===== src/rtl/mem_port_arb_if.sv =====
// Handshake bundle between the core's I/D ports, the arbiter and system memory.
// Signal directions in the names are from the arbiter's point of view.
interface mem_port_arb_if;
  // instruction port
  logic        ireqready_o;
  logic        ireqvalid_i;
  logic [1:0]  ireqhpl_i;
  logic [31:0] ireqaddr_i;
  logic        irspready_i;
  logic        irspvalid_o;
  logic        irsprerr_o;
  logic [31:0] irspdata_o;
  // data port
  logic        dreqready_o;
  logic        dreqvalid_i;
  logic [1:0]  dreqsize_i;
  logic        dreqdvalid_i;
  logic [1:0]  dreqhpl_i;
  logic [31:0] dreqaddr_i;
  logic [31:0] dreqdata_i;
  logic        drspready_i;
  logic        drspvalid_o;
  logic        drsprerr_o;
  logic        drspwerr_o;
  logic [31:0] drspdata_o;
  // memory port
  logic        mreqready_i;
  logic        mreqvalid_o;
  logic [1:0]  mreqsize_o;
  logic        mreqdvalid_o;
  logic [1:0]  mreqhpl_o;
  logic [31:0] mreqaddr_o;
  logic [31:0] mreqdata_o;
  logic        mrspready_o;
  logic        mrspvalid_i;
  logic        mrsprerr_i;
  logic        mrspwerr_i;
  logic [31:0] mrspdata_i;

  // Arbiter side
  modport slave (
    output ireqready_o, irspvalid_o, irsprerr_o, irspdata_o,
    input  ireqvalid_i, ireqhpl_i, ireqaddr_i, irspready_i,
    output dreqready_o, drspvalid_o, drsprerr_o, drspwerr_o, drspdata_o,
    input  dreqvalid_i, dreqsize_i, dreqdvalid_i, dreqhpl_i, dreqaddr_i, dreqdata_i, drspready_i,
    input  mreqready_i, mrspvalid_i, mrsprerr_i, mrspwerr_i, mrspdata_i,
    output mreqvalid_o, mreqsize_o, mreqdvalid_o, mreqhpl_o, mreqaddr_o, mreqdata_o, mrspready_o
  );

  // Core + memory side
  modport master (
    input  ireqready_o, irspvalid_o, irsprerr_o, irspdata_o,
    output ireqvalid_i, ireqhpl_i, ireqaddr_i, irspready_i,
    input  dreqready_o, drspvalid_o, drsprerr_o, drspwerr_o, drspdata_o,
    output dreqvalid_i, dreqsize_i, dreqdvalid_i, dreqhpl_i, dreqaddr_i, dreqdata_i, drspready_i,
    output mreqready_i, mrspvalid_i, mrsprerr_i, mrspwerr_i, mrspdata_i,
    input  mreqvalid_o, mreqsize_o, mreqdvalid_o, mreqhpl_o, mreqaddr_o, mreqdata_o, mrspready_o
  );
endinterface


===== src/rtl/mem_port_arb.sv =====
// Round-robin arbiter sharing one memory port between the instruction and data
// ports. Accepted requests are remembered by port ID in issue order so the
// in-order memory responses can be steered back to their originator.
module mem_port_arb #(
  parameter int unsigned C_OUTST_X = 2
) (
  input  logic          clk_i,
  input  logic          resetb_i,
  input  logic          clk_en_i,
  mem_port_arb_if.slave bus
);

  localparam int unsigned DEPTH = 2 ** C_OUTST_X;
  localparam int unsigned PW    = C_OUTST_X;
  localparam int unsigned CW    = C_OUTST_X + 1;

  localparam logic ID_I = 1'b0;
  localparam logic ID_D = 1'b1;

  logic             gnt_q, gnt_d;
  logic             lock_q, lock_d;
  logic             rr_q, rr_d;
  logic [DEPTH-1:0] id_q, id_d;
  logic [PW-1:0]    wr_ptr_q, wr_ptr_d;
  logic [PW-1:0]    rd_ptr_q, rd_ptr_d;
  logic [CW-1:0]    cnt_q, cnt_d;

  logic sel;
  logic sel_valid;
  logic mvalid;
  logic full;
  logic empty;
  logic head;
  logic push;
  logic pop;

  // Grant choice: a stalled request keeps its grant, otherwise round-robin on contention
  always_comb begin
    sel = gnt_q;
    if (!lock_q) begin
      if (bus.dreqvalid_i && !bus.ireqvalid_i) begin
        sel = ID_D;
      end else if (bus.ireqvalid_i && !bus.dreqvalid_i) begin
        sel = ID_I;
      end else if (bus.ireqvalid_i && bus.dreqvalid_i) begin
        sel = rr_q;
      end
    end
  end

  // Request forwarding to memory and per-port acceptance
  always_comb begin
    full      = (cnt_q == CW'(DEPTH));
    sel_valid = (sel == ID_D) ? bus.dreqvalid_i : bus.ireqvalid_i;
    mvalid    = sel_valid & ~full;

    bus.mreqvalid_o = mvalid;
    if (sel == ID_D) begin
      bus.mreqsize_o   = bus.dreqsize_i;
      bus.mreqdvalid_o = bus.dreqdvalid_i;
      bus.mreqhpl_o    = bus.dreqhpl_i;
      bus.mreqaddr_o   = bus.dreqaddr_i;
      bus.mreqdata_o   = bus.dreqdata_i;
    end else begin
      // fetches are always word reads
      bus.mreqsize_o   = 2'b10;
      bus.mreqdvalid_o = 1'b0;
      bus.mreqhpl_o    = bus.ireqhpl_i;
      bus.mreqaddr_o   = bus.ireqaddr_i;
      bus.mreqdata_o   = 32'h0;
    end

    bus.ireqready_o = mvalid & bus.mreqready_i & (sel == ID_I);
    bus.dreqready_o = mvalid & bus.mreqready_i & (sel == ID_D);
    push            = clk_en_i & mvalid & bus.mreqready_i;
  end

  // Response steering by the oldest outstanding ID
  always_comb begin
    empty = (cnt_q == '0);
    head  = id_q[rd_ptr_q];

    bus.mrspready_o = ~empty & ((head == ID_D) ? bus.drspready_i : bus.irspready_i);
    bus.irspvalid_o = ~empty & (head == ID_I) & bus.mrspvalid_i;
    bus.drspvalid_o = ~empty & (head == ID_D) & bus.mrspvalid_i;
    bus.irsprerr_o  = bus.mrsprerr_i;
    bus.irspdata_o  = bus.mrspdata_i;
    bus.drsprerr_o  = bus.mrsprerr_i;
    bus.drspwerr_o  = bus.mrspwerr_i;
    bus.drspdata_o  = bus.mrspdata_i;

    pop = clk_en_i & bus.mrspvalid_i & bus.mrspready_o;
  end

  // Next-state for grant, lock, round-robin pointer and order queue
  always_comb begin
    gnt_d    = gnt_q;
    lock_d   = lock_q;
    rr_d     = rr_q;
    id_d     = id_q;
    wr_ptr_d = wr_ptr_q;
    rd_ptr_d = rd_ptr_q;
    cnt_d    = cnt_q;

    if (clk_en_i) begin
      gnt_d  = sel;
      // a presented but unaccepted request pins the grant
      lock_d = mvalid & ~bus.mreqready_i;
      if (push) begin
        rr_d           = ~sel;
        id_d[wr_ptr_q] = sel;
        wr_ptr_d       = wr_ptr_q + PW'(1);
      end
      if (pop) begin
        rd_ptr_d = rd_ptr_q + PW'(1);
      end
      case ({push, pop})
        2'b10:   cnt_d = cnt_q + CW'(1);
        2'b01:   cnt_d = cnt_q - CW'(1);
        default: cnt_d = cnt_q;
      endcase
    end
  end

  // State registers; data port is preferred first out of reset
  always_ff @(posedge clk_i or negedge resetb_i) begin
    if (!resetb_i) begin
      gnt_q    <= ID_I;
      lock_q   <= 1'b0;
      rr_q     <= ID_D;
      id_q     <= '0;
      wr_ptr_q <= '0;
      rd_ptr_q <= '0;
      cnt_q    <= '0;
    end else begin
      gnt_q    <= gnt_d;
      lock_q   <= lock_d;
      rr_q     <= rr_d;
      id_q     <= id_d;
      wr_ptr_q <= wr_ptr_d;
      rd_ptr_q <= rd_ptr_d;
      cnt_q    <= cnt_d;
    end
  end

endmodule


===== src/flat_wrapper.sv =====
// flat-port wrapper written by rule: the top's interface ports become plain ports
module mem_port_arb_flat 
#(
  parameter int unsigned C_OUTST_X = 2
)
  (clk_i, resetb_i, clk_en_i, bus_ireqready_o, bus_irspvalid_o, bus_irsprerr_o, bus_irspdata_o, bus_ireqvalid_i, bus_ireqhpl_i, bus_ireqaddr_i, bus_irspready_i, bus_dreqready_o, bus_drspvalid_o, bus_drsprerr_o, bus_drspwerr_o, bus_drspdata_o, bus_dreqvalid_i, bus_dreqsize_i, bus_dreqdvalid_i, bus_dreqhpl_i, bus_dreqaddr_i, bus_dreqdata_i, bus_drspready_i, bus_mreqready_i, bus_mrspvalid_i, bus_mrsprerr_i, bus_mrspwerr_i, bus_mrspdata_i, bus_mreqvalid_o, bus_mreqsize_o, bus_mreqdvalid_o, bus_mreqhpl_o, bus_mreqaddr_o, bus_mreqdata_o, bus_mrspready_o);
  mem_port_arb_if bus_i ();
  input  logic clk_i;
  input  logic resetb_i;
  input  logic clk_en_i;
  output wire logic [$bits(bus_i.ireqready_o)-1:0] bus_ireqready_o;
  output wire logic [$bits(bus_i.irspvalid_o)-1:0] bus_irspvalid_o;
  output wire logic [$bits(bus_i.irsprerr_o)-1:0] bus_irsprerr_o;
  output wire logic [$bits(bus_i.irspdata_o)-1:0] bus_irspdata_o;
  input wire logic [$bits(bus_i.ireqvalid_i)-1:0] bus_ireqvalid_i;
  input wire logic [$bits(bus_i.ireqhpl_i)-1:0] bus_ireqhpl_i;
  input wire logic [$bits(bus_i.ireqaddr_i)-1:0] bus_ireqaddr_i;
  input wire logic [$bits(bus_i.irspready_i)-1:0] bus_irspready_i;
  output wire logic [$bits(bus_i.dreqready_o)-1:0] bus_dreqready_o;
  output wire logic [$bits(bus_i.drspvalid_o)-1:0] bus_drspvalid_o;
  output wire logic [$bits(bus_i.drsprerr_o)-1:0] bus_drsprerr_o;
  output wire logic [$bits(bus_i.drspwerr_o)-1:0] bus_drspwerr_o;
  output wire logic [$bits(bus_i.drspdata_o)-1:0] bus_drspdata_o;
  input wire logic [$bits(bus_i.dreqvalid_i)-1:0] bus_dreqvalid_i;
  input wire logic [$bits(bus_i.dreqsize_i)-1:0] bus_dreqsize_i;
  input wire logic [$bits(bus_i.dreqdvalid_i)-1:0] bus_dreqdvalid_i;
  input wire logic [$bits(bus_i.dreqhpl_i)-1:0] bus_dreqhpl_i;
  input wire logic [$bits(bus_i.dreqaddr_i)-1:0] bus_dreqaddr_i;
  input wire logic [$bits(bus_i.dreqdata_i)-1:0] bus_dreqdata_i;
  input wire logic [$bits(bus_i.drspready_i)-1:0] bus_drspready_i;
  input wire logic [$bits(bus_i.mreqready_i)-1:0] bus_mreqready_i;
  input wire logic [$bits(bus_i.mrspvalid_i)-1:0] bus_mrspvalid_i;
  input wire logic [$bits(bus_i.mrsprerr_i)-1:0] bus_mrsprerr_i;
  input wire logic [$bits(bus_i.mrspwerr_i)-1:0] bus_mrspwerr_i;
  input wire logic [$bits(bus_i.mrspdata_i)-1:0] bus_mrspdata_i;
  output wire logic [$bits(bus_i.mreqvalid_o)-1:0] bus_mreqvalid_o;
  output wire logic [$bits(bus_i.mreqsize_o)-1:0] bus_mreqsize_o;
  output wire logic [$bits(bus_i.mreqdvalid_o)-1:0] bus_mreqdvalid_o;
  output wire logic [$bits(bus_i.mreqhpl_o)-1:0] bus_mreqhpl_o;
  output wire logic [$bits(bus_i.mreqaddr_o)-1:0] bus_mreqaddr_o;
  output wire logic [$bits(bus_i.mreqdata_o)-1:0] bus_mreqdata_o;
  output wire logic [$bits(bus_i.mrspready_o)-1:0] bus_mrspready_o;
  assign bus_ireqready_o = bus_i.ireqready_o;
  assign bus_irspvalid_o = bus_i.irspvalid_o;
  assign bus_irsprerr_o = bus_i.irsprerr_o;
  assign bus_irspdata_o = bus_i.irspdata_o;
  assign bus_i.ireqvalid_i = bus_ireqvalid_i;
  assign bus_i.ireqhpl_i = bus_ireqhpl_i;
  assign bus_i.ireqaddr_i = bus_ireqaddr_i;
  assign bus_i.irspready_i = bus_irspready_i;
  assign bus_dreqready_o = bus_i.dreqready_o;
  assign bus_drspvalid_o = bus_i.drspvalid_o;
  assign bus_drsprerr_o = bus_i.drsprerr_o;
  assign bus_drspwerr_o = bus_i.drspwerr_o;
  assign bus_drspdata_o = bus_i.drspdata_o;
  assign bus_i.dreqvalid_i = bus_dreqvalid_i;
  assign bus_i.dreqsize_i = bus_dreqsize_i;
  assign bus_i.dreqdvalid_i = bus_dreqdvalid_i;
  assign bus_i.dreqhpl_i = bus_dreqhpl_i;
  assign bus_i.dreqaddr_i = bus_dreqaddr_i;
  assign bus_i.dreqdata_i = bus_dreqdata_i;
  assign bus_i.drspready_i = bus_drspready_i;
  assign bus_i.mreqready_i = bus_mreqready_i;
  assign bus_i.mrspvalid_i = bus_mrspvalid_i;
  assign bus_i.mrsprerr_i = bus_mrsprerr_i;
  assign bus_i.mrspwerr_i = bus_mrspwerr_i;
  assign bus_i.mrspdata_i = bus_mrspdata_i;
  assign bus_mreqvalid_o = bus_i.mreqvalid_o;
  assign bus_mreqsize_o = bus_i.mreqsize_o;
  assign bus_mreqdvalid_o = bus_i.mreqdvalid_o;
  assign bus_mreqhpl_o = bus_i.mreqhpl_o;
  assign bus_mreqaddr_o = bus_i.mreqaddr_o;
  assign bus_mreqdata_o = bus_i.mreqdata_o;
  assign bus_mrspready_o = bus_i.mrspready_o;
  mem_port_arb #(.C_OUTST_X(C_OUTST_X)) u_core (.clk_i(clk_i), .resetb_i(resetb_i), .clk_en_i(clk_en_i), .bus(bus_i));
endmodule

===== config.mk =====
export PLATFORM = asap7
export DESIGN_NAME = mem_port_arb_flat
export DESIGN_NICKNAME = d
export VERILOG_FILES = /design/src/rtl/mem_port_arb_if.sv /design/src/rtl/mem_port_arb.sv /design/src/flat_wrapper.sv
export SDC_FILE = /design/constraint.sdc
export NUM_CORES = 1
export LEC_CHECK = 0
export BUFFER_PORTS_ARGS = -buffer_cell BUFx3_ASAP7_75t_R
export CORE_ASPECT_RATIO = 1.25
export CORE_MARGIN = 1.2
export CORE_UTILIZATION = 38
export CORNER = TC
export CTS_BUF_LIST = BUFx8_ASAP7_75t_R
export DETAILED_ROUTE_END_ITERATION = 8
export PLACE_DENSITY = 0.91
export SLEW_MARGIN = 5
export SYNTH_ARGS = -nofsm -noshare
export SYNTH_HDL_FRONTEND = slang
export SYNTH_SLANG_ARGS = --single-unit

===== constraint.sdc =====
# times in ps, capacitances in fF
create_clock -name clk_i -period 401 [get_ports clk_i]
set_input_delay 60.15 -clock clk_i [delete_from_list [all_inputs] [get_ports clk_i]]
set_output_delay 60.15 -clock clk_i [all_outputs]
set_load 1 [all_outputs]

==> results.rst <==
.. list-table::
   :header-rows: 1

   * - Metric
     - Value
   * - Clock tree root buffer cell
     - BUFx8
   * - Post-Syn Area
     - 27.8 sq um
   * - Cells taking the most area after synthesis
     - AND2x2, BUFx2, DFFASRHQNx1
   * - Sequential cell area fraction in the yosys report
     - 19.1%
   * - Worst endpoint required time
     - 341 ps
   * - Gate count after technology mapping
     - 276
   * - Highest attainable clock frequency
     - 2750 MHz
   * - Most used flip-flop cell after synthesis
     - DFFASRHQNx1
   * - # diodes
     - 0
   * - Post-Syn Area per Cell
     - 0.101 sq um
   * - Switching portion of total power
     - 36.9%
   * - Pwr dens
     - 11300 mW/mm^2
   * - TritonCTS clock tree
     - done
   * - Final cycle utilization of the critical path
     - 90.7%
   * - Routed wirelength normalized by instance count
     - 2.26 um
   * - Detailed Route WL
     - 1.07 mm
   * - Post-detailed-route via-to-cell ratio
     - 6.17
   * - Initial cell density of the core
     - 40.0%
   * - Clock buffer count from CTS
     - 3
   * - Hold/Removal Path Class
     - input pin to async pin
   * - Number of hold buffers added after CTS
     - 0
   * - Endpoints failing setup
     - 0
   * - Max Transition Viols Final
     - 0
   * - CP Max Fanout
     - 42
   * - Pint
     - 298 uW
   * - Part of the power in the clock network
     - 10.2%
   * - Total global routing overflow
     - 0
   * - Worst relative slew slack
     - 67.4%
   * - Number of clock sinks seen by CTS
     - 14
   * - Reported leakage power
     - 38.4 nW
   * - Worst Max-Slew Pin Slew
     - 104 ps
   * - Max clock buf depth
     - 2
   * - Fin Clk Skew
     - 1.34 ps
   * - First-pass GRT wire length
     - 1.52 mm
   * - Post-cts resize count
     - 0
   * - Number of nets still failing antenna checks after routing
     - 0
   * - Worst skew pair latency
     - 44 ps
   * - Vias after detailed routing
     - 2918
   * - Clock input transition at the sequential cells of the worst setup and hold paths
     - 13 ps
   * - Data arrival time at the worst-slack endpoint
     - 304 ps
   * - Most repeated cell in the gate-level netlist after synthesis
     - BUFx2
   * - Hold Violations, Final
     - 0
   * - Worst-case setup slack after placement
     - 86.5 ps
   * - Path type of the worst setup path
     - flip-flop to primary output
   * - Height of the chip
     - 12.0 um
   * - Total iterations of the first detailed-routing run
     - 4
   * - Number of I/O port buffers
     - 186
   * - Number of rows created at floorplan
     - 34
   * - Io pins
     - 288
   * - Share of async-settable or async-resettable flops after synthesis
     - 100%
   * - Part of the total power dissipated in combinational logic
     - 70.2%
   * - Worst setup SP type
     - flip-flop
   * - Area of the die
     - 120 sq um
   * - WP buf/inv
     - 3
   * - Register bit count reported by yosys
     - 14
   * - Final hold slack
     - 15.1 ps
   * - Final worst slack
     - 37.2 ps
   * - Synthesis Warnings
     - 1
   * - Worst path top cell family by delay
     - buffers and inverters
   * - Net switching power figure
     - 174 uW
   * - Unrepaired setup endpoints after global routing
     - false
   * - Worst IR Drop VDD
     - 0.00214 V
   * - Number of global-route vias before repair
     - 2799
   * - Share of post-route cells with drive strength above 1
     - 70.9%
   * - Worst path max stage delay
     - 67 ps
   * - Max-cap violations
     - 0
   * - Total design power
     - 473 uW
   * - Iteration-0 DRC count of the detailed router
     - 62
   * - DR DRC count
     - 0
   * - Post-synth top cells
     - BUFx2, AND2x2, AO21x1
   * - Post-synth top area share
     - 23.6%
   * - Post-synthesis cell type count
     - 25
   * - Reg power frac
     - 19.6%
   * - Largest area contributor in the synthesized netlist
     - AND2x2
   * - Element type at the critical path end
     - primary output
   * - CP max stage cell
     - DFFASRHQNx1
   * - H-tree depth reported by CTS
     - 1
   * - Final sum of negative setup slack
     - 0 ps
   * - Area growth syn-to-layout
     - 51.2%
   * - Clock period minus final worst setup slack
     - 364 ps
   * - Placeable core region
     - 69.4 sq um
   * - Maximum number of pins on one net before global-route repair
     - 43
   * - Routability congestion estimate
     - 0.575
   * - Post-CTS Repair Setup Buffers
     - 0
   * - Overall die width
     - 10.0 um
   * - GR Util All Layers
     - 10.2%
   * - Final HPWL from detailed placement
     - 932 um
   * - Final net count
     - 552
   * - Result of the run
     - finished, final reports clean
   * - Cell-by-cell listing of the critical path
     - AND2x2 > INVx1 > AO32x2 > BUFx3 > AND2x2 > BUFx3
[routing by layer]
| layer | up-vias | wire, um | track usage [%] | part of all wire, % |
|---|---|---|---|---|
| M1 | 1055 | - | - | - |
| M2 | 1368 | 299 | 18.2 | 28 |
| M3 | 280 | 438 | 19.3 | 41 |
| M4 | 169 | 186 | 6.30 | 17 |
| M5 | 46 | 135 | 6.08 | 13 |
| M6 | 0 | 8 | 0.959 | 0.75 |
| M7 | - | 0 | 0 | 0 |
[cells by family after synthesis]
| group | share of synthesized area [%] |
|---|---|
| xor gates and xnor gates | 3.62 |
| buffers and inverters | 23.2 |
| other | 0.158 |
| AOI/OAI and AO/OA | 22.3 |
| DFF | 19.1 |
| and+or+nand+nor | 31.6 |
[state kept, by name (all words and copies together) (netlist names)]
| signal | count |
|---|---|
| u_core.gnt_q | 1 |
| u_core.rd_ptr_q | 2 |
| u_core.rr_q | 1 |
| u_core.lock_q | 1 |
| u_core.wr_ptr_q | 2 |
| u_core.cnt_q | 3 |
| u_core.id_q | 4 |
[cell usage in the layout, fill, tap and decap left out]
master / Yosys / routed
AO32x1: 2 / 1
AOI211x1: 1 / 1
AO22x2: 2 / 2
OR2x2: 2 / 2
AO221x1: 2 / 2
AOI21x1: 3 / 3
AOI22x1: 2 / 2
DFFASRHQNx1: 14 / 14
XNOR2x1: 3 / 3
NAND2x1: 9 / 9
AO211x2: 1 / 1
BUFx3: 0 / 190
AO21x1: 36 / 36
AO32x2: 0 / 1
AND3x1: 1 / 1
AND4x1: 2 / 2
OA21x2: 6 / 6
AO21x2: 1 / 1
OR3x1: 4 / 4
BUFx8: 0 / 4
XNOR2x2: 3 / 3
INVx1: 17 / 17
OAI21x1: 2 / 2
NOR2x1: 7 / 7
AND2x2: 75 / 75
OA211x2: 2 / 2
TIEHIx1: 1 / 14
[final cells by class]
| class | instances | area [sq um] |
|---|---|---|
| inverters | 17 | 0.744 |
| clock buffers | 4 | 0.700 |
| fillers | 382 | 27.4 |
| multi-input cells | 166 | 16.0 |
| flip-flops and latches | 14 | 5.31 |
| well taps | 68 | 1.98 |
| tie cells | 14 | 0.612 |
| repair buffers | 190 | 16.6 |
[path summary, 6_finish.rpt]
check | startpoint | cells past startpoint | end | slack, ps
setup / recovery | u_core.lock_q$_DFFE_PN0P_ | 6 | bus_mreqdata_o[23] | 37
hold reg to reg | u_core.id_q[1]$_DFFE_PN0P_ | 1 | u_core.id_q[1]$_DFFE_PN0P_ | 62
min in group clk_i | bus_mreqready_i | 3 | u_core.lock_q$_DFFE_PN0P_ | 51
max in group asynchronous | resetb_i | 1 | u_core.rr_q$_DFFE_PN1P_ | 354
setup reg to reg | u_core.lock_q$_DFFE_PN0P_ | 6 | u_core.cnt_q[2]$_DFFE_PN0P_ | 122
hold / removal | resetb_i | 1 | u_core.cnt_q[2]$_DFFE_PN0P_ | 15
[power groups by stage]
| stage | logic, mW | clock network [mW] | registers (mW) |
|---|---|---|---|
| after floorplan | 0.214 | 0 | 0.0902 |
| after global placement | 0.327 | 0 | 0.0924 |
| after detailed placement | 0.331 | 0 | 0.0934 |
| after CTS | 0.333 | 0.0484 | 0.0928 |
| after global routing | 0.347 | 0.0499 | 0.0943 |
| final | 0.332 | 0.0484 | 0.0927 |
[through the flow]
stage	instance area, sq um	cells	util (%)
6_report	42.0	473	60.5
5_1_grt	42.0	473	60.5
4_1_cts	42.0	473	60.5
3_5_place_dp	41.3	469	59.5
3_3_place_gp	41.3	469	59.5
2_1_floorplan	28.3	289	-
[worst register-to-register path, delay by kind of cell, from the launching register on]
kind / cells / stage delay (ps)
compound gates: 3 / 103
simple gates: 2 / 68
flops: 1 / 67
xor+xnor: 1 / 22
Note: power is estimated with default switching activity, not from simulation.
